## src/rtl/measure_pkg.sv

```systemverilog
// Shared types and helpers for the multi-flow measurement receiver.
package measure_pkg;

    localparam logic [15:0] ETH_TYPE_IPV4  = 16'h0800;
    localparam logic [15:0] ETH_TYPE_IPV6  = 16'h86dd;
    localparam logic [39:0] DEF_MAGIC_CODE = 40'hCC_DD_EE_FF_00;

    localparam int PKG_CNT_W = 32;
    localparam int PKG_LAT_W = 24;

    typedef struct packed {
        logic [PKG_CNT_W-1:0] pps;
        logic [PKG_CNT_W-1:0] throughput;
        logic [PKG_LAT_W-1:0] lat_last;
        logic [PKG_LAT_W-1:0] lat_min;
        logic [PKG_LAT_W-1:0] lat_max;
        logic [PKG_CNT_W-1:0] loss;
    } flow_rec_t;

    localparam flow_rec_t REC_RESET = '{pps: '0, throughput: '0, lat_last: '0,
                                        lat_min: '1, lat_max: '0, loss: '0};

    function automatic logic [PKG_CNT_W-1:0] sat_add_cnt(input logic [PKG_CNT_W-1:0] a,
                                                         input logic [PKG_CNT_W-1:0] b);
        logic [PKG_CNT_W:0] sum;
        sum = {1'b0, a} + {1'b0, b};
        return sum[PKG_CNT_W] ? '1 : sum[PKG_CNT_W-1:0];
    endfunction

endpackage

```

## src/rtl/measure_rx_flows_if.sv

```systemverilog
// Receive byte stream from the rx FIFO: [8]=in-frame flag, [7:0]=byte.
interface measure_rx_flows_if;
    logic       in_valid;
    logic [8:0] in_data;

    modport master (output in_valid, in_data);
    modport slave  (input  in_valid, in_data);
endinterface

```

## src/rtl/measure_flow_stats.sv

```systemverilog
// One flow's live window and snapshot record; optional sequence-loss tracking
// under MEASURE_SEQ_LOSS_EN.
module measure_flow_stats
    import measure_pkg::*;
(
    input  logic                 sys_clk,
    input  logic                 sys_rst,
`ifdef MEASURE_SEQ_LOSS_EN
    input  logic [15:0]          seq_i,
`endif
    input  logic                 commit_i,
    input  logic                 oneshot_i,
    input  logic [7:0]           len_i,
    input  logic [PKG_LAT_W-1:0] lat_i,
    output flow_rec_t            snap_o
);

    flow_rec_t live_q, live_d, base;
    flow_rec_t snap_q;
    logic [PKG_CNT_W-1:0] loss_inc;

`ifdef MEASURE_SEQ_LOSS_EN
    logic        seen_q;
    logic [15:0] expected_q;
    logic [15:0] gap;

    assign gap      = seq_i - expected_q;
    assign loss_inc = seen_q ? PKG_CNT_W'(gap) : '0;

    always_ff @(posedge sys_clk) begin
        if (sys_rst) begin
            seen_q     <= 1'b0;
            expected_q <= '0;
        end else if (commit_i) begin
            seen_q     <= 1'b1;
            expected_q <= seq_i + 16'd1;
        end
    end
`else
    assign loss_inc = '0;
`endif

    // A commit on the oneshot cycle lands in the freshly cleared window.
    always_comb begin
        // NOTE: every always_comb output gets a default first so no latch is inferred.
        base = live_q;
        if (oneshot_i) begin
            base.pps        = '0;
            base.throughput = '0;
            base.loss       = '0;
            base.lat_min    = '1;
            base.lat_max    = '0;
        end
        live_d = base;
        if (commit_i) begin
            live_d.pps        = sat_add_cnt(base.pps, PKG_CNT_W'(1));
            live_d.throughput = sat_add_cnt(base.throughput, PKG_CNT_W'(len_i));
            live_d.loss       = sat_add_cnt(base.loss, loss_inc);
            live_d.lat_last   = lat_i;
            live_d.lat_min    = (lat_i < base.lat_min) ? lat_i : base.lat_min;
            live_d.lat_max    = (lat_i > base.lat_max) ? lat_i : base.lat_max;
        end
    end

    always_ff @(posedge sys_clk) begin
        // NOTE: sequential state uses non-blocking assignments only.
        if (sys_rst) begin
            live_q <= REC_RESET;
            snap_q <= REC_RESET;
        end else begin
            live_q <= live_d;
            if (oneshot_i) snap_q <= live_q;
        end
    end

    assign snap_o = snap_q;

endmodule

```

## src/rtl/measure_rx_flows.sv

```systemverilog
// Multi-flow measurement receiver: frame parser, per-flow stats, registered read mux.
// Define MEASURE_SEQ_LOSS_EN to enable per-flow sequence-gap counting.
module measure_rx_flows
    import measure_pkg::*;
#(
    parameter int          NUM_FLOWS    = 4,
    parameter int          CNT_W        = PKG_CNT_W,
    parameter int          LAT_W        = PKG_LAT_W,
    parameter logic [39:0] MAGIC_CODE   = DEF_MAGIC_CODE,
    parameter logic [7:0]  V4_MAGIC_OFS = 8'h2a,
    parameter logic [7:0]  V6_MAGIC_OFS = 8'h3e,
    parameter int          FLOW_W       = (NUM_FLOWS > 1) ? $clog2(NUM_FLOWS) : 1
) (
    input  logic                 sys_clk,
    input  logic                 sys_rst,
    measure_rx_flows_if.slave    rx,
    input  logic                 sec_oneshot,
    input  logic [31:0]          global_counter,
    input  logic [FLOW_W-1:0]    rd_flow,
    output logic [CNT_W-1:0]     rd_pps,
    output logic [CNT_W-1:0]     rd_throughput,
    output logic [LAT_W-1:0]     rd_lat_last,
    output logic [LAT_W-1:0]     rd_lat_min,
    output logic [LAT_W-1:0]     rd_lat_max,
    output logic [CNT_W-1:0]     rd_loss,
    output logic [15:0]          bad_flow_cnt
);

`ifdef MEASURE_SEQ_LOSS_EN
    localparam logic [7:0] MIN_TAIL = 8'd11;
    logic [15:0] seq_q;
`else
    localparam logic [7:0] MIN_TAIL = 8'd9;
`endif

    logic [7:0]           byte_idx_q, eth_hi_q, m_q, flow_q, rx_byte;
    logic                 type_ok_q, magic_ok_q;
    logic [31:0]          ts_q, lat_raw;
    logic [PKG_LAT_W-1:0] lat_q, lat_sat;
    logic [15:0]          bad_flow_q;
    logic                 frame_end, frame_ok, flow_ok, commit;
    flow_rec_t            snap [NUM_FLOWS];
    flow_rec_t            rd_sel;

    assign rx_byte   = rx.in_data[7:0];
    assign lat_raw   = global_counter - ts_q;
    assign lat_sat   = (|lat_raw[31:PKG_LAT_W]) ? '1 : lat_raw[PKG_LAT_W-1:0];
    assign frame_end = rx.in_valid & ~rx.in_data[8] & (byte_idx_q != 8'd0);
    assign frame_ok  = frame_end & type_ok_q & magic_ok_q & (byte_idx_q > m_q + MIN_TAIL);
    assign flow_ok   = 32'(flow_q) < NUM_FLOWS;
    assign commit    = frame_ok & flow_ok;

    always_ff @(posedge sys_clk) begin
        if (sys_rst) begin
            byte_idx_q <= '0;
            eth_hi_q   <= '0;
            m_q        <= '0;
            flow_q     <= '0;
            type_ok_q  <= 1'b0;
            magic_ok_q <= 1'b0;
            ts_q       <= '0;
            lat_q      <= '0;
`ifdef MEASURE_SEQ_LOSS_EN
            seq_q      <= '0;
`endif
        end else if (rx.in_valid) begin
            if (!rx.in_data[8]) begin
                byte_idx_q <= '0;
                type_ok_q  <= 1'b0;
                magic_ok_q <= 1'b0;
            end else begin
                if (byte_idx_q != 8'hff) byte_idx_q <= byte_idx_q + 8'd1;
                if (byte_idx_q == 8'h0c) eth_hi_q <= rx_byte;
                if (byte_idx_q == 8'h0d) begin
                    type_ok_q  <= ({eth_hi_q, rx_byte} == ETH_TYPE_IPV4) ||
                                  ({eth_hi_q, rx_byte} == ETH_TYPE_IPV6);
                    magic_ok_q <= 1'b1;
                    m_q        <= ({eth_hi_q, rx_byte} == ETH_TYPE_IPV6) ? V6_MAGIC_OFS
                                                                         : V4_MAGIC_OFS;
                end
                // Magic byte 0 is the most significant byte of MAGIC_CODE.
                for (int k = 0; k < 5; k++) begin
                    if (byte_idx_q == m_q + 8'(k))
                        magic_ok_q <= magic_ok_q & (rx_byte == MAGIC_CODE[39-8*k -: 8]);
                end
                if ((byte_idx_q >= m_q + 8'd5) && (byte_idx_q <= m_q + 8'd8))
                    ts_q <= {ts_q[23:0], rx_byte};
                if (byte_idx_q == m_q + 8'd9) begin
                    flow_q <= rx_byte;
                    lat_q  <= lat_sat;
                end
`ifdef MEASURE_SEQ_LOSS_EN
                if ((byte_idx_q == m_q + 8'd10) || (byte_idx_q == m_q + 8'd11))
                    seq_q <= {seq_q[7:0], rx_byte};
`endif
            end
        end
    end

    always_ff @(posedge sys_clk) begin
        if (sys_rst)                                bad_flow_q <= '0;
        else if (frame_ok && !flow_ok && bad_flow_q != 16'hffff) bad_flow_q <= bad_flow_q + 16'd1;
    end
    assign bad_flow_cnt = bad_flow_q;

    for (genvar i = 0; i < NUM_FLOWS; i++) begin : g_flow
        measure_flow_stats u_stats (
            .sys_clk   (sys_clk),
            .sys_rst   (sys_rst),
`ifdef MEASURE_SEQ_LOSS_EN
            .seq_i     (seq_q),
`endif
            .commit_i  (commit && (flow_q[FLOW_W-1:0] == FLOW_W'(i))),
            .oneshot_i (sec_oneshot),
            .len_i     (byte_idx_q),
            .lat_i     (lat_q),
            .snap_o    (snap[i])
        );
    end

    assign rd_sel = (32'(rd_flow) < NUM_FLOWS) ? snap[rd_flow] : REC_RESET;

    always_ff @(posedge sys_clk) begin
        if (sys_rst) begin
            rd_pps        <= '0;
            rd_throughput <= '0;
            rd_lat_last   <= '0;
            rd_lat_min    <= '1;
            rd_lat_max    <= '0;
            rd_loss       <= '0;
        end else begin
            rd_pps        <= CNT_W'(rd_sel.pps);
            rd_throughput <= CNT_W'(rd_sel.throughput);
            rd_lat_last   <= LAT_W'(rd_sel.lat_last);
            rd_lat_min    <= LAT_W'(rd_sel.lat_min);
            rd_lat_max    <= LAT_W'(rd_sel.lat_max);
            rd_loss       <= CNT_W'(rd_sel.loss);
        end
    end

endmodule

```

## src/flat_wrapper.sv

```systemverilog
// flat-port wrapper written by rule: the top's interface ports become plain ports
module measure_rx_flows_flat import measure_pkg::*;
#(
    parameter int          NUM_FLOWS    = 4,
    parameter int          CNT_W        = PKG_CNT_W,
    parameter int          LAT_W        = PKG_LAT_W,
    parameter logic [39:0] MAGIC_CODE   = DEF_MAGIC_CODE,
    parameter logic [7:0]  V4_MAGIC_OFS = 8'h2a,
    parameter logic [7:0]  V6_MAGIC_OFS = 8'h3e,
    parameter int          FLOW_W       = (NUM_FLOWS > 1) ? $clog2(NUM_FLOWS) : 1
)
  (sys_clk, sys_rst, sec_oneshot, global_counter, rd_flow, rd_pps, rd_throughput, rd_lat_last, rd_lat_min, rd_lat_max, rd_loss, bad_flow_cnt, rx_in_valid, rx_in_data);
  measure_rx_flows_if rx_i ();
  input  logic sys_clk;
  input  logic sys_rst;
  input  logic sec_oneshot;
  input  logic [31:0] global_counter;
  input  logic [FLOW_W-1:0] rd_flow;
  output logic [CNT_W-1:0] rd_pps;
  output logic [CNT_W-1:0] rd_throughput;
  output logic [LAT_W-1:0] rd_lat_last;
  output logic [LAT_W-1:0] rd_lat_min;
  output logic [LAT_W-1:0] rd_lat_max;
  output logic [CNT_W-1:0] rd_loss;
  output logic [15:0] bad_flow_cnt;
  input wire logic [$bits(rx_i.in_valid)-1:0] rx_in_valid;
  input wire logic [$bits(rx_i.in_data)-1:0] rx_in_data;
  assign rx_i.in_valid = rx_in_valid;
  assign rx_i.in_data = rx_in_data;
  measure_rx_flows #(.NUM_FLOWS(NUM_FLOWS), .CNT_W(CNT_W), .LAT_W(LAT_W), .MAGIC_CODE(MAGIC_CODE), .V4_MAGIC_OFS(V4_MAGIC_OFS), .V6_MAGIC_OFS(V6_MAGIC_OFS), .FLOW_W(FLOW_W)) u_core (.sys_clk(sys_clk), .sys_rst(sys_rst), .rx(rx_i), .sec_oneshot(sec_oneshot), .global_counter(global_counter), .rd_flow(rd_flow), .rd_pps(rd_pps), .rd_throughput(rd_throughput), .rd_lat_last(rd_lat_last), .rd_lat_min(rd_lat_min), .rd_lat_max(rd_lat_max), .rd_loss(rd_loss), .bad_flow_cnt(bad_flow_cnt));
endmodule
```

## config.mk

```make
export PLATFORM = asap7
export DESIGN_NAME = measure_rx_flows_flat
export DESIGN_NICKNAME = d
export VERILOG_FILES = /design/src/rtl/measure_pkg.sv /design/src/rtl/measure_rx_flows_if.sv /design/src/rtl/measure_flow_stats.sv /design/src/rtl/measure_rx_flows.sv /design/src/flat_wrapper.sv
export SDC_FILE = /design/constraint.sdc
export NUM_CORES = 2
export LEC_CHECK = 0
export ABC_AREA = 1
export BUFFER_PORTS_ARGS = -buffer_cell BUFx2_ASAP7_75t_R
export CORE_UTILIZATION = 64
export CORNER = BC
export CTS_CLUSTER_SIZE = 12
export DETAILED_ROUTE_END_ITERATION = 7
export GPL_ROUTABILITY_DRIVEN = 0
export PLACE_DENSITY = 0.82
export SLEW_MARGIN = 25
export SYNTH_ARGS = -nofsm -noshare
export SYNTH_HDL_FRONTEND = slang
export SYNTH_SLANG_ARGS = --single-unit
```

## constraint.sdc

```tcl
# times in ps, capacitances in fF
create_clock -name sys_clk -period 720 [get_ports sys_clk]
set_input_delay 144 -clock sys_clk [delete_from_list [all_inputs] [get_ports sys_clk]]
set_output_delay 144 -clock sys_clk [all_outputs]
set_load 10 [all_outputs]
```

## asap7_excerpts/config.mk

```make
# Some lines of asap7/config.mk
# The design's config.mk overrides what is set with ?=.
export DONT_USE_CELLS          = *x1p*_ASAP7* *xp*_ASAP7*
export DONT_USE_CELLS          += SDF* ICG*
export MIN_ROUTING_LAYER       ?= M2
export MIN_CLK_ROUTING_LAYER   ?= M4
export MAX_ROUTING_LAYER       ?= M7
```

## asap7_excerpts/tech.lef

```lef
# Some lines of asap7/lef/asap7_tech_1x_201209.lef
LAYER M1
  TYPE ROUTING ;
  DIRECTION VERTICAL ;
  PITCH 0.036 ;
  WIDTH 0.018 ;
END M1
LAYER M2
  TYPE ROUTING ;
  DIRECTION HORIZONTAL ;
  WIDTH 0.018 ;
  PITCH 0.045 0.036 ;
END M2
LAYER M3
  TYPE ROUTING ;
  DIRECTION VERTICAL ;
  PITCH 0.036 ;
  WIDTH 0.018 ;
END M3
LAYER M4
  TYPE ROUTING ;
  DIRECTION HORIZONTAL ;
  PITCH 0.048 ;
  WIDTH 0.024 ;
END M4
LAYER M5
  TYPE ROUTING ;
  DIRECTION VERTICAL ;
  PITCH 0.048 ;
  WIDTH 0.024 ;
END M5
LAYER M6
  TYPE ROUTING ;
  DIRECTION HORIZONTAL ;
  PITCH 0.064 ;
  WIDTH 0.032 ;
END M6
LAYER M7
  TYPE ROUTING ;
  DIRECTION VERTICAL ;
  PITCH 0.064 ;
  WIDTH 0.032 ;
  TYPE ROUTING ;
  DIRECTION VERTICAL ;
END M7
# Some lines of asap7/lef/asap7sc7p5t_28_R_1x_220121a.lef
SITE asap7sc7p5t
  CLASS CORE ;
  SIZE 0.054 BY 0.270 ;
END asap7sc7p5t
```

## asap7_excerpts/setRC.tcl

```tcl
# Some lines of asap7/setRC.tcl
# Resistance in kohm and capacitance in fF, per um of wire. Final timing uses extracted values instead.
set_layer_rc -layer M2 -resistance 4.62311E-02 -capacitance 1.84542E-01
set_layer_rc -layer M3 -resistance 3.63251E-02 -capacitance 1.53955E-01
set_layer_rc -layer M4 -resistance 2.03083E-02 -capacitance 1.89434E-01
set_layer_rc -layer M5 -resistance 1.93005E-02 -capacitance 1.71593E-01
set_layer_rc -layer M6 -resistance 1.18619E-02 -capacitance 1.76146E-01
set_layer_rc -layer M7 -resistance 1.25311E-02 -capacitance 1.47030E-01
set_wire_rc -signal -resistance 3.23151E-02 -capacitance 1.73323E-01
set_wire_rc -clock -resistance 5.13971E-02 -capacitance 1.44549E-01
```

## asap7_excerpts/cells.lib

```liberty
/* Parts of the Liberty data used for synthesis and timing (excerpt, values as in the source). It
   holds, for a selection of cell families, the type with the most total area after synthesis. It
   also covers part of the worst setup path after synthesis. Some of that path's arcs have their
   delay table, with only the index points near the path's slews and loads. Of an arc's conditions,
   only those that set its delay on the path are kept. The other tables are samples, cut to their
   first index points. Units and nominal conditions, the same in each file, are given once.
   Everything else is left out. */
/* asap7/lib/NLDM/asap7sc7p5t_AO_RVT_FF_nldm_211120.lib.gz */
library (asap7sc7p5t_AO_RVT_FF_nldm_211120) {
  delay_model : table_lookup;
  capacitive_load_unit (1,ff);
  leakage_power_unit : "1pW";
  time_unit : "1ps";
  voltage_unit : "1V";
  nom_temperature : 0;
  nom_voltage : 0.77;
  operating_conditions (PVT_0P77V_0C) {
    process : 1;
    temperature : 0;
    voltage : 0.77;
  }
  lu_table_template (delay_template_7x7_x1) {
    variable_1 : input_net_transition;
    variable_2 : total_output_net_capacitance;
  }
  cell (AOI21x1_ASAP7_75t_R) {
    area : 0.11664;
    leakage_power () {
      value : 80.7926;
    }
    pin (Y) {
      direction : output;
      function : "(!A1 * !B) + (!A2 * !B)";
      timing () {
        related_pin : "B";
        timing_sense : negative_unate;
        timing_type : combinational;
        when : "(A1 * !A2)";
        cell_rise (delay_template_7x7_x1) {
          index_1 ("10, 20");
          index_2 ("0.72, 1.44");
          values ( \
            "9.04459, 10.9626", \
            "11.4443, 13.8547" \
          );
        }
      }
    }
    pin (A1) {
      direction : input;
      capacitance : 1.23979;
    }
    pin (A2) {
      direction : input;
      capacitance : 1.08977;
    }
    pin (B) {
      direction : input;
      capacitance : 1.24162;
    }
  }
}
/* asap7/lib/NLDM/asap7sc7p5t_INVBUF_RVT_FF_nldm_220122.lib.gz */
library (asap7sc7p5t_INVBUF_RVT_FF_nldm_211120) {
  lu_table_template (delay_template_7x7_x1) {
    variable_1 : input_net_transition;
    variable_2 : total_output_net_capacitance;
  }
  cell (BUFx4f_ASAP7_75t_R) {
    area : 0.11664;
    pin (Y) {
      direction : output;
      function : "A";
      timing () {
        related_pin : "A";
        timing_sense : positive_unate;
        timing_type : combinational;
        cell_rise (delay_template_7x7_x1) {
          index_1 ("10, 20, 40");
          index_2 ("2.88, 5.76, 11.52");
          values ( \
            "13.8758, 16.171, 20.2855", \
            "16.5135, 18.815, 22.9114", \
            "20.0382, 22.4149, 26.6022" \
          );
        }
      }
    }
    pin (A) {
      direction : input;
      capacitance : 1.08995;
    }
  }
  cell (INVx1_ASAP7_75t_R) {
    area : 0.04374;
    pin (Y) {
      direction : output;
      function : "!A";
      timing () {
        related_pin : "A";
        timing_sense : negative_unate;
        timing_type : combinational;
        cell_fall (delay_template_7x7_x1) {
          index_1 ("20, 40");
          index_2 ("1.44, 2.88");
          values ( \
            "10.1602, 14.3589", \
            "13.0167, 18.6943" \
          );
        }
      }
    }
    pin (A) {
      direction : input;
      capacitance : 0.683716;
    }
  }
}
/* asap7/lib/NLDM/asap7sc7p5t_OA_RVT_FF_nldm_211120.lib.gz */
library (asap7sc7p5t_OA_RVT_FF_nldm_211120) {
  lu_table_template (delay_template_7x7_x1) {
    variable_1 : input_net_transition;
    variable_2 : total_output_net_capacitance;
  }
  cell (OAI21x1_ASAP7_75t_R) {
    area : 0.11664;
    pin (Y) {
      direction : output;
      function : "(!A1 * !A2) + (!B)";
      timing () {
        related_pin : "A1";
        timing_sense : negative_unate;
        timing_type : combinational;
        cell_rise (delay_template_7x7_x1) {
          index_1 ("20, 40");
          index_2 ("0.72, 1.44, 2.88");
          values ( \
            "11.6419, 13.9745, 17.9575", \
            "15.0582, 18.0923, 23.2044" \
          );
        }
      }
    }
    pin (A1) {
      direction : input;
      capacitance : 1.23921;
    }
    pin (A2) {
      direction : input;
      capacitance : 1.07892;
    }
    pin (B) {
      direction : input;
      capacitance : 1.37889;
    }
  }
}
/* asap7/lib/NLDM/asap7sc7p5t_SIMPLE_RVT_FF_nldm_211120.lib.gz */
library (asap7sc7p5t_SIMPLE_RVT_FF_nldm_250407) {
  lu_table_template (delay_template_7x7) {
    variable_1 : input_net_transition;
    variable_2 : total_output_net_capacitance;
  }
  cell (NAND2x1_ASAP7_75t_R) {
    area : 0.08748;
    cell_leakage_power : 73.0228;
    leakage_power () {
      value : 73.0228;
    }
    pin (Y) {
      direction : output;
      function : "(!A) + (!B)";
      timing () {
        related_pin : "B";
        timing_sense : negative_unate;
        timing_type : combinational;
        cell_fall (delay_template_7x7) {
          index_1 ("20, 40, 80");
          index_2 ("2.88, 5.76");
          values ( \
            "13.8238, 19.9753", \
            "17.3905, 25.3686", \
            "21.5665, 32.2384" \
          );
        }
      }
    }
    pin (A) {
      direction : input;
      capacitance : 1.07898;
    }
    pin (B) {
      direction : input;
      capacitance : 1.08055;
    }
  }
  cell (NOR2x1_ASAP7_75t_R) {
    area : 0.08748;
    cell_leakage_power : 45.8729;
    leakage_power () {
      value : 45.8729;
    }
    pin (Y) {
      direction : output;
      function : "(!A * !B)";
      timing () {
        related_pin : "B";
        timing_sense : negative_unate;
        timing_type : combinational;
        cell_fall (delay_template_7x7) {
          index_1 ("10, 20, 40");
          index_2 ("2.88, 5.76");
          values ( \
            "12.5792, 19.3799", \
            "15.6103, 22.5113", \
            "20.0074, 28.5541" \
          );
        }
      }
    }
    pin (A) {
      direction : input;
      capacitance : 1.08944;
    }
    pin (B) {
      direction : input;
      capacitance : 1.10419;
    }
  }
}
/* asap7/lib/NLDM/asap7sc7p5t_SEQ_RVT_FF_nldm_220123.lib */
library (asap7sc7p5t_SEQ_RVT_FF_nldm_220123) {
  power_lut_template (passive_power_template_7x1) {
    variable_1 : input_transition_time;
  }
  cell (DFFHQNx1_ASAP7_75t_R) {
    area : 0.2916;
    leakage_power () {
      value : 150.698;
    }
    pin (QN) {
      direction : output;
      function : "IQN";
    }
    pin (CLK) {
      direction : input;
      capacitance : 0.52201;
      internal_power () {
        when : "(!D * !QN)";
        fall_power (passive_power_template_7x1) {
          index_1 ("5, 10");
          values ( \
            "0.729938, 0.724046" \
          );
        }
      }
    }
    pin (D) {
      direction : input;
      capacitance : 0.62135;
    }
    ff (IQN,IQNN) {
      clocked_on : "CLK";
      next_state : "!D";
    }
  }
}
```

# == Use of the excerpt's cells after synthesis ==
# synth_cell_usage
lib_cell,n,area_um2
DFFHQNx1,1324,386.078
AOI21x1,1221,142.417
NOR2x1,755,66.047
NAND2x1,714,62.461
OAI21x1,428,49.922
INVx1,848,37.092
BUFx4f,13,1.516
other types (39),3649,369.720
all cells,8952,1115.253

# == Worst setup path after synthesis, arc by arc ==
# OpenSTA, ideal clock, no wires.
# synth_path_start
path_type,in2reg
input_arrival_ps,144.0
# synth_arcs
lib_cell,arc,edges,input_transition_ps,load_fF,cell_delay_ps,t_out_ps
BUFx6f,A to Y,rise to rise,0.0,8.52,12.7,156.7
BUFx4f,A to Y,rise to rise,11.9,9.81,19.6,176.3
BUFx3,A to Y,rise to rise,17.8,10.56,24.2,200.5
BUFx4f,A to Y,rise to rise,24.2,10.90,23.2,223.7
NOR2x1,A to Y,rise to fall,19.7,4.07,19.6,243.3
FAx1,B to CON,fall to rise,26.0,0.68,20.6,263.9
INVx1,A to Y,rise to fall,30.2,2.41,15.0,278.9
NAND3x1,B to Y,fall to rise,18.6,2.18,17.8,296.7
NOR2x1,B to Y,rise to fall,23.7,3.54,18.1,314.8
OAI21x1,A1 to Y,fall to rise,22.9,2.17,16.7,331.5
NAND2x1,B to Y,rise to fall,21.6,4.82,18.3,349.8
NAND2x2,A to Y,fall to rise,26.5,7.59,23.3,373.1
NOR2x1,B to Y,rise to fall,30.9,3.17,18.8,391.9
BUFx3,A to Y,fall to fall,25.0,7.11,23.5,415.4
AOI21x1,B to Y,fall to rise,15.3,1.22,11.8,427.3
AOI21x1,A1 to Y,rise to fall,14.6,0.62,8.3,435.6
# synth_path_end
t_arrival_ps,435.6
t_required_ps,708.4
slack_ps,272.8

==> run_results.csv <==
group,metric,value,unit
pwr,cellPowerDensity,5380,mW/mm^2
layout,antennaDiodeCount,0,
clock_tree,cts_buffers,120,
min_path,min_path_type,"reg -> reg",
layout,fill_cells,8565,
critical_path,critPathRequiredTime,795,ps
sta,report.final.hold_viol_count,0,
clock_tree,cts_resized,0,
floorplanning,die_area,0.00191,sq mm
drt,dr.first_iter.drc_count,1651,
yosys,synth_seq_cells,1324,
sta,fin_crit,549,ps
outcome,outcome,"complete, no violations",
clock_tree,clk_path_buf_depth,3,
sta,clock.fmax,1.82,GHz
placed_design,dpl.hpwl,16.9,mm
yosys,synth_area_leaders,"DFFHQNx1, AOI21x1, AO21x1",
yosys,synth_ff_type,"DFFHQNx1",
floorplanning,die_y,43.7,microns
clock_tree,cts_sinks,1324,
critical_path,crit_type,"in -> reg",
drt,drtPass1Iterations,4,
drt,viasPerCell,8.34,
layout,final_util,0.661,
yosys,synthArstFlopShare,0,
yosys,synth_warnings,1,
yosys,synth.distinct_cells,46,
yosys,netlist_instances,8952,
floorplanning,start_util,0.643,
pwr,irDropWorstVdd,3.23,mV
yosys,synth_top_area_cell,"DFFHQNx1",
critical_path,arrival,624,ps
floorplanning,ios,231,
clock_tree,cts_tree,"done",
floorplanning,chipWidth,43.7,microns
sta,fin_crit_sh,0.762,
flow_run,max-cap-violations,0,
layout,layout.nets,8807,
sta,rsz0062_at_grt,"no",
layout,design_area,0.00114,sq mm
drt,ant_nets,0,
yosys,yosys.area.top_type_share,0.346,
placed_design,placed_cells,9012,
yosys,synth_commonest_cells,"DFFHQNx1, AO21x1, AOI21x1",
drt,drc_errors,0,
critical_path,crit_path_start_kind,"input port",
pwr,p_leak,699,nW
drt,routedWlPerCell,2.65,microns
drt,vias,76300,
global_routing,overflow,0,
clock_tree,hold_buffers,0,
global_routing,grt_pass1_wl,37.0,mm
sta,setup_viol,0,
layout,area_delta_synth_final,2.66,%
placed_design,portBuffers,198,
critical_path,crit_path_max_fanout,77,
layout,register_area,386,sq um
yosys,synth_most_common_cell,"DFFHQNx1",
sta,tightest_slew,303,ps
critical_path,end_kind,"register",
yosys,synth-seq-area-share,0.346,
yosys,syn_area,0.00112,sq mm
clock_tree,cts_root_buf,"BUFx8",
clock_tree,clkLatencyLatePin,94,ps
sta,fin_worst_skew,12.9,ps
floorplanning,core-area,0.00173,sq mm
layout,multi_input_area,639,sq um
global_routing,grt_pass1_vias,69500,
sta,maxSlewViolCount,0,
layout,fin_cells,9147,
sta,slew_headroom,0.0532,
clock_tree,htree_num_levels,3,
layout,drive_gt1_frac,0.168,
global_routing,grt_max_degree,142,
sta,fin_setup_tns,0,ps
clock_tree,postCtsSetupBuffers,0,
floorplanning,row_count,154,
placed_design,place_area,0.00110,sq mm
clock_tree,clk_pin_slew_worst_paths,10,ps
yosys,syn_area_per_cell,0.125,sq um
global_routing,grt.total_usage,0.148,
drt,drt-total-wl,24.2,mm
-- final timing paths --
kind	depth (start not counted)	endpoint	slack, ps	from
max	13	u_core.g_flow[2].u_stats.live_q[77]	171	sec_oneshot
min	1	u_core.g_flow[1].u_stats.snap_o[84]	26	u_core.g_flow[1].u_stats.base[84]
max reg2reg	12	u_core.g_flow[3].u_stats.live_q[63]	173	u_core.byte_idx_q[3]
min reg2reg	1	u_core.g_flow[1].u_stats.snap_o[84]	26	u_core.g_flow[1].u_stats.base[84]
-- critical path: stages --
cell	delay [ps]
BUFx8	18
BUFx16f	27
INVx6	35
BUFx6f	47
NAND2x1	28
XOR2x2	30
AND3x1	19
AND2x2	16
OA21x2	17
OAI21x1	9
NAND3x1	96
AOI21x1	19
NAND2x1	12
-- metal layers --
| metal | vias to the layer above | global-route usage | wire length [microns] |
|---|---|---|---|
| M7 | - | 0 | 0 |
| M6 | 0 | 0 | 6 |
| M5 | 6 | 0.0234 | 489 |
| M4 | 393 | 0.0271 | 2630 |
| M3 | 4665 | 0.316 | 12300 |
| M2 | 42100 | 0.351 | 8760 |
| M1 | 29200 | - | - |
-- logic make-up after synthesis --
| family | after synthesis | synth area share |
|---|---|---|
| compound gates | 3347 | 0.315 |
| simple gates | 2395 | 0.209 |
| buf+inv | 1540 | 0.0815 |
| flops | 1324 | 0.346 |
| xor+xnor | 287 | 0.0413 |
| fa+ha+maj | 58 | 0.00715 |
| other cells | 1 | 0.0000392 |
-- placed cells by master, fill, tap and decap left out, types with 9 or more instances in the layout --
cell type / instances
INVx1: 845
AO21x1: 1268
OR5x1: 11
OR2x2: 32
AOI22x1: 20
MAJx2: 53
BUFx3: 89
OAI22x1: 12
OAI21x1: 428
DFFHQNx1: 1324
BUFx16f: 118
AOI211x1: 17
OA21x2: 350
NAND3x1: 239
XOR2x2: 177
XNOR2x2: 109
TIELOx1: 32
NOR2x2: 15
AND2x4: 9
NAND2x1: 710
OR4x1: 32
INVx2: 12
AOI21x1: 1221
AND3x1: 213
AND5x1: 18
AND4x1: 72
AND2x2: 213
NOR3x1: 24
BUFx2: 194
BUFx6f: 34
OA211x2: 15
NOR2x1: 755
BUFx8: 11
NAND2x2: 15
OR3x1: 33
-- final cells by class --
type | count | area share
clock inverter | 7 | 0.00186
timing repair buffer | 327 | 0.0257
tap | 386 | 0.00983
tie | 32 | 0.00122
clock buffer | 121 | 0.0328
sequential | 1324 | 0.337
multi-input combinational | 6087 | 0.558
inverter | 863 | 0.0333
-- state kept, by name (all words and copies together), names as in the netlist --
register and flops:
u_core.bad_flow_cnt 16, u_core.byte_idx_q 8, u_core.eth_hi_q 8, u_core.flow_q 8
u_core.g_flow.u_stats.base 96, u_core.g_flow.u_stats.live_q 448, u_core.g_flow.u_stats.snap_o 544, u_core.lat_q 24
u_core.m_q 2, u_core.magic_ok_q 1, u_core.rd_lat_last 24, u_core.rd_lat_max 24
u_core.rd_lat_min 24, u_core.rd_pps 32, u_core.rd_throughput 32, u_core.ts_q 32
u_core.type_ok_q 1
-- metrics by stage --
stage | hold slack, ps | worst slack [ps] | total power, mW
global placement | 34.0 | 87.7 | 3.61
global route | 27.6 | 160 | 6.28
CTS | 25.7 | 187 | 6.15
finish | 25.6 | 171 | 6.16
detailed placement | 34.0 | 115 | 3.61
floorplan | 33.4 | 273 | 3.54
-- power breakdown --
group / switching, mW / total, mW / internal [mW]
clock network: 1.10 / 2.61 / 1.52
registers: 0.0400 / 2.90 / 2.86
logic: 0.419 / 0.648 / 0.230
total: 1.55 / 6.16 / 4.61
No activity file was read; power rests on OpenSTA's default activity.
